==> config.mk <==
export PLATFORM = asap7
export DESIGN_NAME = spi_flash_responder
export DESIGN_NICKNAME = d
export VERILOG_FILES = /design/src/rtl/spi_flash_pkg.sv /design/src/rtl/spi_edge_sync.sv /design/src/rtl/spi_flash_responder.sv
export SDC_FILE = /design/constraint.sdc
export NUM_CORES = 1
export LEC_CHECK = 0
export ABC_CLOCK_PERIOD_IN_PS = 530
export BUFFER_PORTS_ARGS = -buffer_cell BUFx2_ASAP7_75t_R
export CELL_PAD_IN_SITES_DETAIL_PLACEMENT = 0
export CELL_PAD_IN_SITES_GLOBAL_PLACEMENT = 1
export CORE_UTILIZATION = 39
export CORNER = BC
export CTS_CLUSTER_SIZE = 16
export DETAILED_ROUTE_END_ITERATION = 10
export HOLD_SLACK_MARGIN = 3.0
export PLACE_DENSITY = 0.8
export SLEW_MARGIN = 40
export SYNTH_ARGS = -nofsm -noshare
export SYNTH_HDL_FRONTEND = slang
export SYNTH_HIERARCHICAL = 1
export SYNTH_MINIMUM_KEEP_SIZE = 0
export SYNTH_SLANG_ARGS = --single-unit
==> constraint.sdc <==
# times in ps, capacitances in fF
create_clock -name MCLK -period 530 [get_ports MCLK]
set_input_delay 106 -clock MCLK [delete_from_list [all_inputs] [get_ports MCLK]]
set_output_delay 106 -clock MCLK [all_outputs]
set_load 1 [all_outputs]
==> src/rtl/spi_flash_pkg.sv <==
// Shared constants for the SPI-flash responder.
//   ADDR_W        : width of the local memory byte address
//   OP_*          : supported opcodes (READ, FAST READ, JEDEC ID)
//   JEDEC_*       : manufacturer / type / capacity ID bytes
//   MISO_IDLE     : level driven on MISO when no data bit is presented
//   state_t       : responder FSM states
//   jedec_byte()  : ID byte by index, 0xFF past the last ID byte
package spi_flash_pkg;

  localparam int ADDR_W = 22;

  localparam logic [7:0] OP_READ      = 8'h03;
  localparam logic [7:0] OP_FAST_READ = 8'h0B;
  localparam logic [7:0] OP_JEDEC_ID  = 8'h9F;

  localparam logic [7:0] JEDEC_MFR  = 8'hEF;
  localparam logic [7:0] JEDEC_TYPE = 8'h40;
  localparam logic [7:0] JEDEC_CAP  = 8'h16;

  localparam logic MISO_IDLE = 1'b1;

  typedef enum logic [2:0] {
    ST_IDLE,
    ST_CMD,
    ST_ADDR,
    ST_DUMMY,
    ST_DATA,
    ST_ID,
    ST_IGNORE
  } state_t;

  function automatic logic [7:0] jedec_byte(input logic [1:0] idx);
    logic [7:0] b;
    case (idx)
      2'd0:    b = JEDEC_MFR;
      2'd1:    b = JEDEC_TYPE;
      2'd2:    b = JEDEC_CAP;
      default: b = 8'hFF;
    endcase
    return b;
  endfunction

endpackage

==> src/rtl/spi_edge_sync.sv <==
// Two-flop synchronizer with registered rise/fall strobes.
//   clk   : system clock
//   rst_n : asynchronous active-low reset
//   din   : asynchronous pin
//   sync  : synchronized level (2 clocks after the pin)
//   rise  : one-cycle strobe, 3 clocks after a pin rising edge
//   fall  : one-cycle strobe, 3 clocks after a pin falling edge
module spi_edge_sync #(
  parameter logic RESET_VAL = 1'b0
) (
  input  logic clk,
  input  logic rst_n,
  input  logic din,
  output logic sync,
  output logic rise,
  output logic fall
);

  logic s1, s2, s3;

  always_ff @(posedge clk or negedge rst_n) begin
    if (!rst_n) begin
      s1   <= RESET_VAL;
      s2   <= RESET_VAL;
      s3   <= RESET_VAL;
      rise <= 1'b0;
      fall <= 1'b0;
    end else begin
      s1   <= din;
      s2   <= s1;
      s3   <= s2;
      rise <= s2 & ~s3;
      fall <= ~s2 & s3;
    end
  end

  assign sync = s2;

endmodule

==> src/rtl/spi_flash_responder.sv <==
// SPI-flash responder (W25Q32 subset) serving bytes from a local memory port.
//   MCLK, nRESET        : system clock, async active-low reset
//   nCS, CLK, MOSI      : SPI pins from the master (mode 0), oversampled
//   MISO                : serial data to the master, 1 when idle
//   MEMADDR, MEMRDREQ   : byte read request, held until MEMRDACK
//   MEMRDACK, MEMDATA   : one-cycle acknowledge with data
//   BUSY                : synchronized nCS low
//   CMDERR, UNDERRUN    : sticky error flags, cleared only by reset
//
// state     | meaning
// ----------+--------------------------------------------------------
// ST_IDLE   | nCS high, waiting for a transaction
// ST_CMD    | shifting in the 8-bit opcode
// ST_ADDR   | shifting in the 24-bit address
// ST_DUMMY  | FAST READ dummy byte, MISO held at 1
// ST_DATA   | streaming memory bytes, prefetching one byte ahead
// ST_ID     | streaming JEDEC ID bytes, then 0xFF
// ST_IGNORE | unsupported opcode, MISO held at 1 until nCS high
module spi_flash_responder
  import spi_flash_pkg::*;
(
  input  logic              MCLK,
  input  logic              nRESET,
  input  logic              nCS,
  input  logic              CLK,
  input  logic              MOSI,
  output logic              MISO,
  output logic [ADDR_W-1:0] MEMADDR,
  output logic              MEMRDREQ,
  input  logic              MEMRDACK,
  input  logic [7:0]        MEMDATA,
  output logic              BUSY,
  output logic              CMDERR,
  output logic              UNDERRUN
);

  logic clk_rise, clk_fall, clk_lvl_unused;
  logic ncs_sync, ncs_rise_unused, ncs_fall_unused;
  logic mosi_s1, mosi_s2;

  state_t      state, state_nxt;
  logic [4:0]  bit_cnt;
  logic [20:0] sr_in;
  logic [6:0]  sr_out;
  logic        is_fast;
  logic [1:0]  id_idx;
  logic [7:0]  pf;
  logic        pf_vld;
  logic [1:0]  skip;

  logic       cs_on;
  logic [7:0] cmd_byte;
  logic       start_read, load_addr, cmd_end, ack_ok;
  logic       boundary, take_pf, bypass, underrun_ev, pf_fill, ack_drop;
  logic [7:0] byte_src;

  spi_edge_sync #(.RESET_VAL(1'b0)) u_clk_sync (
    .clk   (MCLK),
    .rst_n (nRESET),
    .din   (CLK),
    .sync  (clk_lvl_unused),
    .rise  (clk_rise),
    .fall  (clk_fall)
  );

  spi_edge_sync #(.RESET_VAL(1'b1)) u_ncs_sync (
    .clk   (MCLK),
    .rst_n (nRESET),
    .din   (nCS),
    .sync  (ncs_sync),
    .rise  (ncs_rise_unused),
    .fall  (ncs_fall_unused)
  );

  assign cs_on    = ~ncs_sync;
  assign BUSY     = cs_on;
  assign cmd_byte = {sr_in[6:0], mosi_s2};

  always_ff @(posedge MCLK or negedge nRESET) begin
    if (!nRESET) state <= ST_IDLE;
    else         state <= state_nxt;
  end

  always_comb begin
    state_nxt = state;
    if (!cs_on) begin
      state_nxt = ST_IDLE;
    end else begin
      case (state)
        ST_IDLE: state_nxt = ST_CMD;
        ST_CMD:
          if (clk_rise && bit_cnt == 5'd7) begin
            case (cmd_byte)
              OP_READ, OP_FAST_READ: state_nxt = ST_ADDR;
              OP_JEDEC_ID:           state_nxt = ST_ID;
              default:               state_nxt = ST_IGNORE;
            endcase
          end
        ST_ADDR:
          if (clk_rise && bit_cnt == 5'd23) state_nxt = is_fast ? ST_DUMMY : ST_DATA;
        ST_DUMMY:
          if (clk_rise && bit_cnt == 5'd7) state_nxt = ST_DATA;
        default: state_nxt = state;
      endcase
    end
  end

  // Memory-side bookkeeping. "skip" counts byte slots already sent as 0xFF
  // whose memory read is still in flight; those acks are discarded so the
  // stream stays aligned with the address.
  always_comb begin
    cmd_end     = cs_on && clk_rise && state == ST_CMD && bit_cnt == 5'd7;
    load_addr   = cs_on && clk_rise && state == ST_ADDR && bit_cnt == 5'd23;
    start_read  = state != ST_DATA && state_nxt == ST_DATA;
    ack_ok      = MEMRDACK && MEMRDREQ && cs_on && state == ST_DATA;
    boundary    = cs_on && clk_fall && state == ST_DATA && bit_cnt == 5'd0;
    take_pf     = boundary && pf_vld;
    bypass      = boundary && !pf_vld && ack_ok && skip == 2'd0;
    underrun_ev = boundary && !pf_vld && !bypass;
    ack_drop    = ack_ok && skip != 2'd0;
    pf_fill     = ack_ok && skip == 2'd0 && !bypass;
    byte_src    = 8'hFF;
    if (state == ST_ID)  byte_src = jedec_byte(id_idx);
    else if (pf_vld)     byte_src = pf;
    else if (bypass)     byte_src = MEMDATA;
  end

  always_ff @(posedge MCLK or negedge nRESET) begin
    if (!nRESET) begin
      mosi_s1  <= 1'b0;
      mosi_s2  <= 1'b0;
      bit_cnt  <= '0;
      sr_in    <= '0;
      sr_out   <= '1;
      is_fast  <= 1'b0;
      id_idx   <= '0;
      MISO     <= MISO_IDLE;
      MEMADDR  <= '0;
      MEMRDREQ <= 1'b0;
      pf       <= '0;
      pf_vld   <= 1'b0;
      skip     <= '0;
      CMDERR   <= 1'b0;
      UNDERRUN <= 1'b0;
    end else begin
      mosi_s1 <= MOSI;
      mosi_s2 <= mosi_s1;

      if (!cs_on || state == ST_IDLE) begin
        bit_cnt <= '0;
      end else if (clk_rise) begin
        if (state_nxt != state)
          bit_cnt <= '0;
        else if (state == ST_DATA || state == ST_ID)
          bit_cnt <= {2'b00, bit_cnt[2:0] + 3'd1};
        else
          bit_cnt <= bit_cnt + 5'd1;
      end

      if (clk_rise && (state == ST_CMD || state == ST_ADDR))
        sr_in <= {sr_in[19:0], mosi_s2};

      if (cmd_end) begin
        is_fast <= (cmd_byte == OP_FAST_READ);
        if (state_nxt == ST_IGNORE) CMDERR <= 1'b1;
      end

      if (load_addr) MEMADDR <= {sr_in[20:0], mosi_s2};
      else if (ack_ok) MEMADDR <= MEMADDR + 1'b1;

      if (!cs_on || ack_ok)
        MEMRDREQ <= 1'b0;
      else if (start_read || (state == ST_DATA && !MEMRDREQ && !pf_vld))
        MEMRDREQ <= 1'b1;

      if (!cs_on) begin
        pf_vld <= 1'b0;
      end else if (pf_fill) begin
        pf     <= MEMDATA;
        pf_vld <= 1'b1;
      end else if (take_pf) begin
        pf_vld <= 1'b0;
      end

      if (!cs_on) skip <= '0;
      else if (underrun_ev && !ack_drop && skip != 2'd3) skip <= skip + 2'd1;
      else if (ack_drop && !underrun_ev) skip <= skip - 2'd1;

      if (underrun_ev) UNDERRUN <= 1'b1;

      if (!cs_on) begin
        id_idx <= '0;
        MISO   <= MISO_IDLE;
      end else if (clk_fall) begin
        if ((state == ST_DATA || state == ST_ID) && bit_cnt == 5'd0) begin
          sr_out <= byte_src[6:0];
          MISO   <= byte_src[7];
          if (state == ST_ID && id_idx != 2'd3) id_idx <= id_idx + 2'd1;
        end else if (state == ST_DATA || state == ST_ID) begin
          sr_out <= {sr_out[5:0], 1'b1};
          MISO   <= sr_out[6];
        end else begin
          MISO <= MISO_IDLE;
        end
      end
    end
  end

endmodule
==> asap7_excerpts/config.mk <==
# From asap7/config.mk (excerpt)
# A value set with ?= is a default, which the design's own settings replace.
export DONT_USE_CELLS          = *x1p*_ASAP7* *xp*_ASAP7*
export DONT_USE_CELLS          += SDF* ICG*
export IO_PLACER_H             ?= M4
export IO_PLACER_V             ?= M5
export MIN_ROUTING_LAYER       ?= M2
export MIN_CLK_ROUTING_LAYER   ?= M4
export MAX_ROUTING_LAYER       ?= M7
==> asap7_excerpts/tech.lef <==
# From asap7/lef/asap7_tech_1x_201209.lef (excerpt)
LAYER M1
  TYPE ROUTING ;
  DIRECTION VERTICAL ;
  PITCH 0.036 ;
  WIDTH 0.018 ;
END M1
LAYER M2
  TYPE ROUTING ;
  DIRECTION HORIZONTAL ;
  WIDTH 0.018 ;
  PITCH 0.045 0.036 ;
END M2
LAYER M3
  TYPE ROUTING ;
  DIRECTION VERTICAL ;
  PITCH 0.036 ;
  WIDTH 0.018 ;
END M3
LAYER M4
  TYPE ROUTING ;
  DIRECTION HORIZONTAL ;
  PITCH 0.048 ;
  WIDTH 0.024 ;
END M4
LAYER M5
  TYPE ROUTING ;
  DIRECTION VERTICAL ;
  PITCH 0.048 ;
  WIDTH 0.024 ;
END M5
LAYER M6
  TYPE ROUTING ;
  DIRECTION HORIZONTAL ;
  PITCH 0.064 ;
  WIDTH 0.032 ;
END M6
LAYER M7
  TYPE ROUTING ;
  DIRECTION VERTICAL ;
  PITCH 0.064 ;
  WIDTH 0.032 ;
  TYPE ROUTING ;
  DIRECTION VERTICAL ;
END M7
# From asap7/lef/asap7sc7p5t_28_R_1x_220121a.lef (excerpt)
SITE asap7sc7p5t
  CLASS CORE ;
  SIZE 0.054 BY 0.270 ;
END asap7sc7p5t
==> asap7_excerpts/setRC.tcl <==
# From asap7/setRC.tcl (excerpt)
# kohm/um and fF/um, for estimates until the routed wires are extracted.
set_layer_rc -layer M2 -resistance 4.62311E-02 -capacitance 1.84542E-01
set_layer_rc -layer M3 -resistance 3.63251E-02 -capacitance 1.53955E-01
set_layer_rc -layer M4 -resistance 2.03083E-02 -capacitance 1.89434E-01
set_layer_rc -layer M5 -resistance 1.93005E-02 -capacitance 1.71593E-01
set_layer_rc -layer M6 -resistance 1.18619E-02 -capacitance 1.76146E-01
set_layer_rc -layer M7 -resistance 1.25311E-02 -capacitance 1.47030E-01
set_wire_rc -signal -resistance 3.23151E-02 -capacitance 1.73323E-01
set_wire_rc -clock -resistance 5.13971E-02 -capacitance 1.44549E-01
==> asap7_excerpts/cells.lib <==
/* An excerpt, not the whole library; the values are those that the flow read. Cells: for some kinds
   of gate, the type with the most total area after synthesis (run 1). Some cells of the worst setup
   path after layout (run 1) are included. Some of that path's arcs have their delay table, with
   only the index points near the path's slews and loads. All files have the units and conditions of
   the first. Everything else is left out. */
/* asap7/lib/NLDM/asap7sc7p5t_AO_RVT_FF_nldm_211120.lib.gz */
library (asap7sc7p5t_AO_RVT_FF_nldm_211120) {
  delay_model : table_lookup;
  capacitive_load_unit (1,ff);
  leakage_power_unit : "1pW";
  time_unit : "1ps";
  voltage_unit : "1V";
  nom_temperature : 0;
  nom_voltage : 0.77;
  operating_conditions (PVT_0P77V_0C) {
    process : 1;
    temperature : 0;
    voltage : 0.77;
  }
  lu_table_template (delay_template_7x7_x1) {
    variable_1 : input_net_transition;
    variable_2 : total_output_net_capacitance;
  }
  cell (AO21x1_ASAP7_75t_R) {
    area : 0.08748;
    leakage_power () {
      value : 82.0151;
    }
    pin (Y) {
      direction : output;
      function : "(A1 * A2) + (B)";
      timing () {
        related_pin : "A2";
        timing_sense : positive_unate;
        timing_type : combinational;
        cell_rise (delay_template_7x7_x1) {
          index_1 ("10, 20");
          index_2 ("0.72, 1.44, 2.88");
          values ( \
            "13.773, 16.0403, 20.1113", \
            "15.9433, 18.2661, 22.3658" \
          );
        }
      }
    }
    pin (A1) {
      direction : input;
      capacitance : 0.620008;
    }
    pin (A2) {
      direction : input;
      capacitance : 0.634173;
    }
    pin (B) {
      direction : input;
      capacitance : 0.634463;
    }
  }
}
/* asap7/lib/NLDM/asap7sc7p5t_INVBUF_RVT_FF_nldm_220122.lib.gz */
library (asap7sc7p5t_INVBUF_RVT_FF_nldm_211120) {
  lu_table_template (delay_template_7x7_x1) {
    variable_1 : input_net_transition;
    variable_2 : total_output_net_capacitance;
  }
  cell (INVx1_ASAP7_75t_R) {
    area : 0.04374;
    pin (Y) {
      direction : output;
      function : "!A";
      timing () {
        related_pin : "A";
        timing_sense : negative_unate;
        timing_type : combinational;
        cell_fall (delay_template_7x7_x1) {
          index_1 ("40, 80, 160");
          index_2 ("5.76, 11.52");
          values ( \
            "27.2499, 40.9069", \
            "35.6269, 53.035", \
            "45.8437, 69.4384" \
          );
        }
      }
    }
    pin (A) {
      direction : input;
      capacitance : 0.683716;
    }
  }
}
/* asap7/lib/NLDM/asap7sc7p5t_SIMPLE_RVT_FF_nldm_211120.lib.gz */
library (asap7sc7p5t_SIMPLE_RVT_FF_nldm_250407) {
  lu_table_template (delay_template_7x7) {
    variable_1 : input_net_transition;
    variable_2 : total_output_net_capacitance;
  }
  cell (NOR2x1_ASAP7_75t_R) {
    area : 0.08748;
    cell_leakage_power : 45.8729;
    leakage_power () {
      value : 45.8729;
    }
    pin (Y) {
      direction : output;
      function : "(!A * !B)";
    }
    pin (A) {
      direction : input;
      capacitance : 1.08944;
    }
    pin (B) {
      direction : input;
      capacitance : 1.10419;
    }
  }
  cell (OR2x2_ASAP7_75t_R) {
    area : 0.08748;
    pin (Y) {
      direction : output;
      function : "(A) + (B)";
      timing () {
        related_pin : "A";
        timing_sense : positive_unate;
        timing_type : combinational;
        cell_fall (delay_template_7x7) {
          index_1 ("40, 80");
          index_2 ("2.88, 5.76");
          values ( \
            "26.0188, 30.2268", \
            "31.1127, 35.4661" \
          );
        }
      }
    }
    pin (A) {
      direction : input;
      capacitance : 0.574119;
    }
    pin (B) {
      direction : input;
      capacitance : 0.572042;
    }
  }
  cell (XNOR2x1_ASAP7_75t_R) {
    area : 0.17496;
    pin (Y) {
      direction : output;
      function : "(A * B) + (!A * !B)";
      timing () {
        related_pin : "B";
        timing_sense : non_unate;
        timing_type : combinational;
        cell_rise (delay_template_7x7) {
          index_1 ("10, 20, 40");
          index_2 ("0.72, 1.44, 2.88");
          values ( \
            "8.69749, 10.626, 14.3929", \
            "10.4827, 12.7339, 16.782", \
            "13.1471, 15.8437, 20.5617" \
          );
        }
      }
    }
    pin (A) {
      direction : input;
      capacitance : 1.68122;
    }
    pin (B) {
      direction : input;
      capacitance : 1.69924;
    }
  }
}
/* asap7/lib/NLDM/asap7sc7p5t_SEQ_RVT_FF_nldm_220123.lib */
library (asap7sc7p5t_SEQ_RVT_FF_nldm_220123) {
  lu_table_template (delay_template_7x7) {
    variable_1 : input_net_transition;
    variable_2 : total_output_net_capacitance;
  }
  cell (DFFASRHQNx1_ASAP7_75t_R) {
    area : 0.37908;
    leakage_power () {
      value : 190.671;
    }
    pin (QN) {
      direction : output;
      function : "IQN";
      timing () {
        related_pin : "CLK";
        timing_sense : non_unate;
        timing_type : rising_edge;
        cell_rise (delay_template_7x7) {
          index_1 ("10, 20, 40, 80");
          index_2 ("5.76, 11.52");
          values ( \
            "57.5094, 74.0094", \
            "60.2201, 76.7139", \
            "64.1477, 80.6348", \
            "69.2883, 85.7843" \
          );
        }
      }
    }
    pin (CLK) {
      direction : input;
      capacitance : 0.503152;
    }
    pin (D) {
      direction : input;
      capacitance : 0.623429;
    }
    pin (RESETN) {
      direction : input;
      capacitance : 0.802909;
    }
    pin (SETN) {
      direction : input;
      capacitance : 1.16446;
    }
    ff (IQN,IQNN) {
      clear : "!SETN";
      clocked_on : "CLK";
      next_state : "!D";
      preset : "!RESETN";
    }
  }
}
# --- Yosys cells after proc, flatten, opt, wreduce, memory -nomap -nowiden ---
# Cells that the tools add are included.
# Widths: inputs -> output; s select.
totals:
  reg_bits: 85
  out_inout_bits: 27
  word_cells: 146
classes:
  add_sub_neg: 6
  eq_ne: 18
  n_mux: 35
  bitwise: 5
  n_reduce_logical: 59
op_table:
  columns: ["operator", "count"]
  rows:
  - ["$mux 22", 2]
  - ["$logic_and 1x1->1", 30]
  - ["$mux 8", 3]
  - ["$pmux 8 s3", 1]
  - ["$add 22x1->22 const B", 1]
  - ["$mux 5", 4]
  - ["$reduce_bool 2->1", 8]
  - ["$mux 3", 5]
  - ["$mux 2", 7]
  - ["$mux 7", 2]
  - ["$eq 3x3->1 const B", 4]
  - ["$pmux 3 s4", 1]
  - ["$mux 1", 9]
  - ["$eq 8x2->1 const B", 1]
  - ["$eq 8x4->1 const B", 1]
  - ["$eq 8x8->1 const B", 1]
  - ["$eq 3x2->1 const B", 2]
  - ["$pmux 3 s2", 1]
  - ["$reduce_and 3->1", 2]
  - ["$reduce_bool 3->1", 2]
  - ["$add 5x1->5 const B", 1]
  - ["$eq 5x3->1 const B", 1]
  - ["$eq 5x5->1 const B", 1]
  - ["$logic_not 1->1", 5]
  - ["other kinds (17)", 28]

# --- Longest topological paths before layout ---
# Gate-level depths: netlist (run 1).
depth:
  ltp_word: 14
  depth_mapped: 10

# --- By module ---
# The synthesis (run 1) kept the hierarchy.
modules_own_cells:
  columns: ["module", "instances", "cells_each", "area_per_inst_um2", "seq_area_each_um2"]
  rows:
  - ["spi_flash_responder", 1, 466, 65.158, 29.568]
  - ["spi_edge_sync", 2, 12, 2.391, 1.895]

# --- Worst setup path after synthesis (run 1) ---
# OpenSTA, ideal clock, no wires.
synth_timing:
  path_type: "in2reg"
  start: "input port MEMRDACK"
  end: "register MEMADDR[13]"
  setup_ps: 14.7
  arrival_ps: 229.4
  t_required_ps: 515.3
  setup_slack_ps: 285.9
  path_stages: 6
  n_path_buf: 0
  cell_sequence: "INVx1 OR4x1 OR2x2 OR5x1 XNOR2x1 AO21x1"
synth_between:
  elab_chain_len: 4
synth_rtl:
  columns: ["element", "line", "rtl"]
  rows:
  - ["from (decl)", "spi_flash_responder.sv:30", "input logic MEMRDACK,"]
  - ["$logic_and 1x1->1 (3 in a row)", "spi_flash_responder.sv:115", "ack_ok = MEMRDACK && MEMRDREQ && cs_on && state == ST_DATA;"]
  - ["$reduce_bool 2->1 (no source line)", null, null]
  - ["to (signal assigned)", "spi_flash_responder.sv:168", "if (load_addr) MEMADDR <= {sr_in[20:0], mosi_s2};"]
  - ["to (signal assigned)", "spi_flash_responder.sv:169", "else if (ack_ok) MEMADDR <= MEMADDR + 1'b1;"]
  - ["to (decl)", "spi_flash_responder.sv:28", "output logic [ADDR_W-1:0] MEMADDR,"]
# No other way between the ends.
# A chain may end at the register's enable or synchronous reset.

# --- Worst setup path after layout (run 1) ---
layout_timing:
  start: "register state[1]"
  end: "register MEMADDR[13]"
layout_between:
  elab_chain_len: 4
  word_cells_on_any_way: 7
  classes_between: "2 x eq/ne; 1 x mux; 4 x reduce/logical"
layout_rtl:
  columns: ["element", "line", "rtl"]
  rows:
  - ["from (decl)", "spi_flash_responder.sv:41", "state_t state, state_nxt;"]
  - ["from (signal assigned)", "spi_flash_responder.sv:81", "else state <= state_nxt;"]
  - ["$eq 3x2->1", "spi_flash_responder.sv:113", "load_addr = cs_on && clk_rise && state == ST_ADDR && bit_cnt == 5'd23;"]
  - ["$logic_and 1x1->1 (2 in a row)", "spi_flash_responder.sv:113", null]
  - ["$mux 22 or $reduce_bool 2->1 (tied branches)", null, null]
# Several ways; a longest one is shown, not always the timed one.

# --- Use of the excerpt's cells after synthesis (run 1) ---
synth_cell_usage:
  columns: ["lib_cell", "count", "total_area_um2"]
  rows:
  - ["DFFASRHQNx1", 88, 33.359]
  - ["AO21x1", 46, 4.024]
  - ["NOR2x1", 41, 3.587]
  - ["INVx1", 62, 2.712]
  - ["OR2x2", 13, 1.137]
  - ["XNOR2x1", 5, 0.875]
  - ["types not in the excerpt (29)", 235, 24.247]
  - ["total", 490, 69.940]

# --- Cell delays on the worst setup path of the routed design (run 1) ---
# With extracted wires. A load is pins plus wire; the timer also models wire resistance, so a delay can differ from the table's value at that load.
layout_path_start:
  path_type: "reg2reg"
  launch_clk_at_ps: 48.7
layout_path_arcs:
  columns: ["lib_cell", "pins", "edges", "wire_delay_in_ps", "input_slew_ps", "load_cap_fF", "arc_delay_ps", "t_out_ps"]
  rows:
  - ["DFFASRHQNx1", "CLK to QN", "rise to rise", 0.0, 20.6, 9.39, 70.1, 118.8]
  - ["INVx1", "A to Y", "rise to fall", 1.5, 67.3, 6.71, 35.4, 155.7]
  - ["OR3x1", "B to Y", "fall to fall", 0.6, 47.9, 1.59, 30.1, 186.5]
  - ["OR4x1", "D to Y", "fall to fall", 0.2, 14.1, 13.75, 60.5, 247.2]
  - ["OR2x2", "A to Y", "fall to fall", 3.4, 78.0, 4.31, 32.9, 283.5]
  - ["OR5x1", "E to Y", "fall to fall", 0.2, 17.1, 1.90, 38.1, 321.8]
  - ["XNOR2x1", "B to Y", "fall to rise", 0.1, 18.5, 0.83, 10.5, 332.5]
  - ["AO21x1", "A2 to Y", "rise to rise", 0.1, 14.1, 0.86, 15.1, 347.7]
layout_capture:
  arrival_ps: 347.8
  t_required_ps: 565.5
  setup_slack_ps: 217.8

==> flow_summary_export.csv, run 1 <==
group,metric,value,unit
grt,grt_max_degree,30,
synth,synth_area,68.5,um^2
clock_tree,h-tree-depth,3,
worst_setup_path,cp-start-kind,"flip-flop",
detailed_routing,dr.pass1.iters,4,
clock_tree,clk_latency,49,ps
floorplan,initial_core_util,40.1,%
worst_setup_path,max_stage_delay,70,ps
detailed_routing,routedWlPerCell,1.78,um
pwr,power_leakage,0.0407,uW
place,io_buffers,40,
timing,max_freq,3200,MHz
worst_hold_path,whs_endpoint,"mosi_s2",
cells_and_area,final_cell_area,78.5,um^2
clock_tree,ctsHoldBuffers,0,
worst_setup_path,crit_family,"simple AND/OR/NAND/NOR gates",
clock_tree,cts_tree,"built",
run_status,outcome,"completed",
worst_setup_path,rr_worst_depth,7,
detailed_routing,vias_per_cell,6.68,
synth,syn_avg_cell_area,0.142,um^2
place,dp_hpwl,921,um
clock_tree,cts_buffers,9,
floorplan,die_w,15.3,um
cells_and_area,nets,612,
synth,yosys_warnings,34,
cells_and_area,fill_cells,893,
floorplan,fp-row-count,48,
pwr,irDropWorstVdd,1.60,mV
cells_and_area,area_delta_synth_final,14.6,%
clock_tree,cts_root_buffer,"BUFx4",
clock_tree,postCtsSetupRepairBufs,0,
timing,period_share,58.9,%
worst_setup_path,crit_buf_inv,1,
clock_tree,clock-sinks,85,
timing,fin_crit,312,ps
worst_hold_path,hold_path_depth,1,
timing,setup_viol,0,
synth,syn_inst,483,
worst_setup_path,cp-end-kind,"flip-flop",
timing,hold_viol_final,0,
worst_setup_path,cp_data_required_time,566,ps
detailed_routing,vias,4671,
place,place_area,76.8,um^2
worst_setup_path,slowest_stage,"DFFASRHQNx1",
worst_setup_path,regToRegStartpoint,"state[1]",
timing,rsz0062_at_grt,"false",
worst_setup_path,crit_chain,"INVx1 -> OR3x1 -> OR4x1 -> OR2x2 -> OR5x1 -> XNOR2x1 -> AO21x1",
worst_setup_path,timing.rr.end,"MEMADDR[13]",
clock_tree,clk_path_buf_depth,2,
cells_and_area,antennaDiodeCount,0,
worst_setup_path,critPathArrivalTime,348,ps
floorplan,core-area,171,um^2
clock_tree,cts_resized,0,
worst_setup_path,r2r_slack,218,ps
worst_setup_path,crit_path_max_fanout,15,
timing,maxSlewHeadroom,49.3,%
grt,grt_pass1_vias,4355,
pwr,p_per_area,5280,nW/um^2
cells_and_area,drive_above_1_share,24.7,%
detailed_routing,wl,1250,um
timing,slew_violations,0,
pwr,total_power,414,uW
job,cap_violations,0,
timing,skew,3.51,ps
detailed_routing,antenna_left,0,
worst_hold_path,hold_path_startpoint,"mosi_s1",
floorplan,ios,41,
grt,track_usage,6.84,%
grt,overflow,0,
floorplan,die_y,15.3,um
detailed_routing,drt_iter0_markers,131,
worst_setup_path,worstSetupPathType,"flip-flop to flip-flop",
place,gp_congestion,0.594,
floorplan,dieArea,233,um^2
timing,tightest_slew,162,ps
timing,tns,0,ps
clock_tree,clk_pin_slew,21,ps
worst_hold_path,hold_class,"flip-flop to flip-flop",
grt,grt_pass1_wl,2060,um
detailed_routing,drc,0,
## worst max path at each step
stage | start | end | cells after the start
finish | state[1] | MEMADDR[13] | 7
detailed placement | state[1] | MEMADDR[13] | 7
CTS | state[1] | MEMADDR[13] | 7
floorplan | MEMRDACK | MEMADDR[13] | 6
global placement | state[0] | MEMADDR[13] | 7
global route | state[1] | MEMADDR[13] | 7
## worst register-to-register path: stages (launching register included)
cell and delay (ps):
DFFASRHQNx1 70, INVx1 37, OR3x1 31, OR4x1 61
OR2x2 36, OR5x1 38, XNOR2x1 11, AO21x1 15
## placed cells by master (no fill, tap or decap), types with 5 or more instances in the layout
master       count
TIEHIx1         85
OA211x2          9
XNOR2x1          5
AOI21x1         22
OR3x1           20
AO221x1          9
AND2x2          29
NAND2x1         20
OA21x2          19
INVx1           60
BUFx2           40
AND4x1           8
XNOR2x2         11
AO21x1          46
INVx4            6
OR4x1           11
NOR2x1          40
AND3x1          17
OR5x1            7
DFFASRHQNx1     85
BUFx4            9
OR2x2           13
OAI21x1         10
## through the flow
stage / hold WS, ps / std cells / utilization [%] / setup WS, ps
floorplan: 30.8 / 565 / - / 286
global placement: 31.0 / 681 / 44.6 / 232
detailed placement: 31.1 / 683 / 45.0 / 226
CTS: 31.3 / 699 / 46.0 / 222
global route: 31.9 / 699 / 46.0 / 208
finish: 30.9 / 699 / 46.0 / 218
## registers in the layout, summed over array words and instances (netlist names)
| register | count |
|---|---|
| CMDERR | 1 |
| MEMADDR | 22 |
| MEMRDREQ | 1 |
| MISO | 1 |
| UNDERRUN | 1 |
| bit_cnt | 5 |
| id_idx | 2 |
| is_fast | 1 |
| mosi_s1 | 1 |
| mosi_s2 | 1 |
| pf | 8 |
| pf_vld | 1 |
| skip | 2 |
| sr_in | 21 |
| sr_out | 7 |
| state | 3 |
| u_clk_sync/fall | 1 |
| u_clk_sync/rise | 1 |
| u_clk_sync/s1 | 1 |
| u_clk_sync/s3 | 1 |
| u_clk_sync/sync | 1 |
| u_ncs_sync/s1 | 1 |
| u_ncs_sync/sync | 1 |
## where the power goes
| group | switching, uW | internal (uW) | leakage (uW) |
|---|---|---|---|
| logic | 26.7 | 19.4 | 0.0297 |
| registers | 21.6 | 198 | 0.00971 |
| clock network | 91.2 | 57.1 | 0.00126 |
## final cells by class
class	count	area [um^2]	share of cell area (%)
inverters	64	2.97	3.79
repair buffers	43	3.65	4.64
clock buffers	10	1.09	1.39
multi-input cells	310	31.5	40.1
clock inverters	6	0.554	0.706
flip-flops and latches	85	32.2	41.1
tie cells	85	3.72	4.74
well taps	96	2.80	3.57
## per-layer routing
layer,up-vias,share of wire [%],routed length [um],global-route usage [%]
M1,1762,-,-,-
M2,2651,39,487,15.6
M3,217,51,637,13.8
M4,41,6.2,77,1.55
M5,0,3.4,42,2.52
M6,0,0,0,0
M7,-,0,0,0
(Power assumes the default switching activity.)
==> run 2: changes to the inputs <==
--- a/config.mk
+++ b/config.mk
@@ -5,7 +5,7 @@
 export SDC_FILE = /design/constraint.sdc
 export NUM_CORES = 1
 export LEC_CHECK = 0
-export ABC_CLOCK_PERIOD_IN_PS = 530
+export ABC_CLOCK_PERIOD_IN_PS = 300
 export BUFFER_PORTS_ARGS = -buffer_cell BUFx2_ASAP7_75t_R
 export CELL_PAD_IN_SITES_DETAIL_PLACEMENT = 0
 export CELL_PAD_IN_SITES_GLOBAL_PLACEMENT = 1
==> constraint.sdc (replaced) <==
# times in ps, capacitances in fF
create_clock -name MCLK -period 300 [get_ports MCLK]
set_input_delay 60 -clock MCLK [delete_from_list [all_inputs] [get_ports MCLK]]
set_output_delay 60 -clock MCLK [all_outputs]
set_load 1 [all_outputs]
==> flow_summary_export.csv, run 2 (synthesis results as in run 1) <==
group,metric,value,unit
floorplan,fp-row-count,48,
worst_setup_path,crit_chain,"OR3x1 -> OR5x1 -> OR3x2 -> OR4x1 -> OR4x1 -> OAI21x1 -> AO21x2",
cells_and_area,fill_cells,887,
cells_and_area,top_register,"MEMADDR",
grt,grt_pass1_vias,4369,
timing,fin_crit,256,ps
worst_setup_path,max_stage_delay,51,ps
run_status,outcome,"completed",
clock_tree,h-tree-depth,3,
clock_tree,cts_tree,"built",
clock_tree,clock-sinks,85,
timing,slew_violations,0,
worst_setup_path,crit_family,"simple AND/OR/NAND/NOR gates",
grt,grt_max_degree,40,
detailed_routing,antenna_left,0,
detailed_routing,vias_per_cell,6.61,
timing,max_freq,3900,MHz
clock_tree,postCtsSetupRepairBufs,0,
clock_tree,clk_pin_slew,19,ps
clock_tree,ctsHoldBuffers,0,
cells_and_area,finalNonFillerCells,706,
floorplan,initial_core_util,40.1,%
worst_setup_path,crit_top_cell,"OR4x1",
worst_setup_path,cp_data_required_time,335,ps
timing,skew,3.39,ps
worst_setup_path,cp-end-kind,"flip-flop",
cells_and_area,seq_area,32.2,um^2
cells_and_area,final_cell_area,78.8,um^2
cells_and_area,layout_common_cells,"85 x DFFASRHQNx1, 85 x TIEHIx1, 60 x INVx1, 46 x AO21x1, 41 x BUFx2",
cells_and_area,largestRegisters,"MEMADDR: 22 flops, sr_in: 21 flops, pf: 8 flops",
detailed_routing,routedWlPerCell,1.77,um
cells_and_area,nets,620,
worst_hold_path,hold_class,"input port to flip-flop",
timing,tightest_slew,151,ps
place,dp_hpwl,935,um
timing,maxSlewHeadroom,52.9,%
floorplan,die_w,15.3,um
clock_tree,cts_root_buffer,"BUFx4",
timing,rsz0062_at_grt,"false",
timing,period_share,85.5,%
cells_and_area,drive_above_1_share,25.6,%
cells_and_area,post-route-util,46.1,%
timing,tns,0,ps
worst_setup_path,critPathArrivalTime,292,ps
worst_setup_path,crit_buf_inv,0,
pwr,p_per_area,9270,nW/um^2
place,gp_congestion,0.581,
timing,hold_viol_final,0,
grt,grt_pass1_wl,2060,um
pwr,power_leakage,0.0414,uW
job,cap_violations,0,
detailed_routing,drc,0,
pwr,irDropWorstVdd,2.72,mV
clock_tree,clk_latency,49,ps
timing,setup_viol,0,
pwr,total_power,730,uW
clock_tree,cts_buffers,9,
floorplan,core-area,171,um^2
worst_setup_path,slowest_stage,"DFFASRHQNx1",
grt,overflow,0,
floorplan,die_y,15.3,um
cells_and_area,multi_input_area,31.5,um^2
grt,track_usage,6.87,%
place,place_area,77.1,um^2
place,place_inst,691,
cells_and_area,largest_reg_flops,22,
detailed_routing,drt_iter0_markers,128,
place,io_buffers,40,
detailed_routing,wl,1250,um
detailed_routing,vias,4669,
floorplan,ios,41,
floorplan,dieArea,233,um^2
cells_and_area,area_delta_synth_final,15.0,%
cells_and_area,antennaDiodeCount,0,
worst_setup_path,crit_path_max_fanout,5,
worst_setup_path,worstSetupPathType,"flip-flop to flip-flop",
worst_setup_path,cp-start-kind,"flip-flop",
clock_tree,clk_path_buf_depth,2,
clock_tree,cts_resized,0,
detailed_routing,dr.pass1.iters,4,
## run 2: cell type report
| type | instances | share of cell area (%) |
|---|---|---|
| sequential | 85 | 40.9 |
| multi-input combinational | 310 | 40.0 |
| timing repair buffer | 51 | 5.00 |
| tie | 85 | 4.72 |
| inverter | 64 | 3.78 |
| tap | 96 | 3.55 |
| clock buffer | 12 | 1.78 |
| clock inverter | 3 | 0.296 |
## run 2: metrics by stage
step / hold WS, ps / worst slack [ps]
final: 8.13 / 43.5
after global routing: 3.65 / 39.5
after CTS: 6.16 / 45.7
after detailed placement: 31.1 / 48.4
after global placement: 31.0 / 53.2
after floorplan: 30.8 / 60.6
## run 2: per-layer routing
metal	part of all wire [%]	track usage [%]	up-vias	wire, um
M2	39	15.6	2648	487
M6	0	0	0	0
M4	6.6	1.56	39	83
M3	51	13.8	206	641
M5	3.1	2.54	0	39
M7	0	0	-	0
M1	-	-	1776	-
## run 2: report_power, final
part | total (uW) | leakage [uW] | switching [uW] | internal, uW
logic | 79.8 | 0.0304 | 47.7 | 32.1
clock network | 263 | 0.00127 | 144 | 119
registers | 387 | 0.00971 | 36.9 | 350
## run 2: path summary, 6_finish.rpt
kind                            startpoint       endpoint  slack [ps]  depth (start not counted)
worst min register to register     mosi_s1        mosi_s2          31                          1
max in group asynchronous           nRESET    MEMADDR[18]         188                          2
min in group asynchronous           nRESET  u_clk_sync/s1          32                          1
worst max-delay path            MEMADDR[2]    MEMADDR[21]          44                          7
worst max register to register  MEMADDR[2]    MEMADDR[21]          44                          7
worst min-delay path                   nCS  u_ncs_sync/s1           8                          1
## run 2: worst register-to-register path, stage delays in order, from the launching register on
cell and delay, ps:
DFFASRHQNx1 51, OR3x1 31, OR5x1 41, OR3x2 33, OR4x1 36, OR4x1 32, OAI21x1 7, AO21x2 13
==> run 3: changes to the inputs <==
--- a/config.mk
+++ b/config.mk
@@ -9,12 +9,12 @@
 export BUFFER_PORTS_ARGS = -buffer_cell BUFx2_ASAP7_75t_R
 export CELL_PAD_IN_SITES_DETAIL_PLACEMENT = 0
 export CELL_PAD_IN_SITES_GLOBAL_PLACEMENT = 1
-export CORE_UTILIZATION = 39
+export CORE_UTILIZATION = 49
 export CORNER = BC
 export CTS_CLUSTER_SIZE = 16
 export DETAILED_ROUTE_END_ITERATION = 10
 export HOLD_SLACK_MARGIN = 3.0
-export PLACE_DENSITY = 0.8
+export PLACE_DENSITY = 0.94
 export SLEW_MARGIN = 40
 export SYNTH_ARGS = -nofsm -noshare
 export SYNTH_HDL_FRONTEND = slang
==> flow_summary_export.csv, run 3 (synthesis results as in run 1) <==
group,metric,value,unit
run_status,outcome,"completed",
timing,max_freq,3820,MHz
timing,maxSlewHeadroom,63.9,%
floorplan,fp-row-count,43,
detailed_routing,dr.pass1.iters,4,
clock_tree,cts_buffers,9,
timing,tns,0,ps
floorplan,die_y,13.8,um
clock_tree,h-tree-depth,3,
detailed_routing,drt_iter0_markers,161,
worst_setup_path,cp-start-kind,"flip-flop",
detailed_routing,antenna_left,0,
worst_setup_path,r2r_slack,38,ps
grt,overflow,0,
clock_tree,postCtsSetupRepairBufs,0,
grt,grt_pass1_vias,4493,
timing,fin_ws,38.3,ps
place,dp_hpwl,895,um
clock_tree,clk_latency,49,ps
detailed_routing,drc,0,
place,gp_congestion,0.546,
pwr,p_per_area,9690,nW/um^2
clock_tree,cts_tree,"built",
grt,track_usage,8.06,%
cells_and_area,nets,618,
clock_tree,clock-sinks,85,
timing,tightest_slew,115,ps
detailed_routing,vias_per_cell,6.71,
timing,setup_viol,0,
worst_setup_path,cp-startpoint,"state[0]",
clock_tree,cts_root_buffer,"BUFx4",
pwr,power_leakage,0.0414,uW
cells_and_area,final_cell_area,78.6,um^2
floorplan,die_w,13.8,um
place,io_buffers,40,
timing,slew_violations,0,
timing,hold_viol_final,0,
cells_and_area,top_register,"MEMADDR",
worst_hold_path,hold_path_startpoint,"nCS",
clock_tree,clk_pin_slew,20,ps
cells_and_area,largestRegisters,"MEMADDR: 22 flops, sr_in: 21 flops, pf: 8 flops",
floorplan,initial_core_util,50.1,%
floorplan,dieArea,191,um^2
detailed_routing,vias,4665,
cells_and_area,area_delta_synth_final,14.8,%
floorplan,ios,41,
pwr,irDropWorstVdd,3.95,mV
timing,period_share,87.2,%
worst_setup_path,cp-end-kind,"flip-flop",
cells_and_area,layout_common_cells,"85 x DFFASRHQNx1, 85 x TIEHIx1, 60 x INVx1, 46 x AO21x1, 41 x BUFx2",
clock_tree,clk_path_buf_depth,2,
cells_and_area,drive_above_1_share,25.5,%
timing,skew,3.76,ps
job,cap_violations,0,
grt,grt_pass1_wl,2050,um
cells_and_area,fill_cells,708,
worst_setup_path,crit_path_max_fanout,15,
worst_setup_path,critPathArrivalTime,298,ps
worst_hold_path,hold_class,"input port to flip-flop",
floorplan,core-area,137,um^2
clock_tree,ctsHoldBuffers,0,
place,place_area,76.7,um^2
worst_setup_path,regToRegStartpoint,"state[0]",
worst_setup_path,cp_data_required_time,336,ps
detailed_routing,wl,1210,um
timing,rsz0062_at_grt,"false",
grt,grt_max_degree,43,
place,post-place-ws,42.4,ps
worst_setup_path,worstSetupPathType,"flip-flop to flip-flop",
timing,fin_crit,262,ps
clock_tree,cts_resized,0,
detailed_routing,routedWlPerCell,1.74,um
cells_and_area,antennaDiodeCount,0,
cells_and_area,largest_reg_flops,22,
-- run 3: cell types whose count changed in the layout (fill, tap and decap cells not counted), sizes merged --
cell	delta
BUF	-1
-- run 3: final cells by class --
class / count / area, um^2 / share of cell area, %
clock buffers: 13 / 1.63 / 2.08
clock inverters: 3 / 0.292 / 0.371
inverters: 64 / 2.97 / 3.78
multi-input cells: 310 / 31.5 / 40.1
flip-flops and latches: 85 / 32.2 / 41.0
well taps: 86 / 2.51 / 3.19
tie cells: 85 / 3.72 / 4.73
repair buffers: 49 / 3.76 / 4.79
-- run 3: power by group --
part,internal [uW],switching (uW)
logic,32.0,47.8
clock network,143,151
registers,350,37.8
-- run 3: worst max-delay path, cell delays in order (launching register included) --
cell         delay, ps
DFFASRHQNx1         52
INVx4               14
OR3x1               24
OR4x1               61
OR2x2               33
OR5x1               38
XNOR2x1             10
AO21x1              14
-- run 3: final timing paths --
path                                   end  depth (start not counted)
max reg2reg                    MEMADDR[13]                          7
min reg2reg                u_ncs_sync/sync                          1
min in group asynchronous           CMDERR                          1
max                            MEMADDR[13]                          7
min                          u_ncs_sync/s1                          1
max in group asynchronous        sr_out[6]                          2
-- run 3: stage by stage --
stage	instances	power [uW]	util, %	hold WS [ps]
after floorplan	565	456	-	30.8
after global placement	679	475	56.1	31.0
after detailed placement	679	477	56.1	31.1
after CTS	695	766	57.5	6.62
after global routing	695	786	57.5	4.50
final	695	762	57.5	7.74
-- run 3: per-layer routing --
metal	wire length [um]	GRT usage [%]	vias to the layer above
M7	0	0	-
M6	0	0	0
M5	38	3.01	0
M4	101	1.75	41
M3	616	16.7	258
M2	455	18.0	2594
M1	-	-	1772
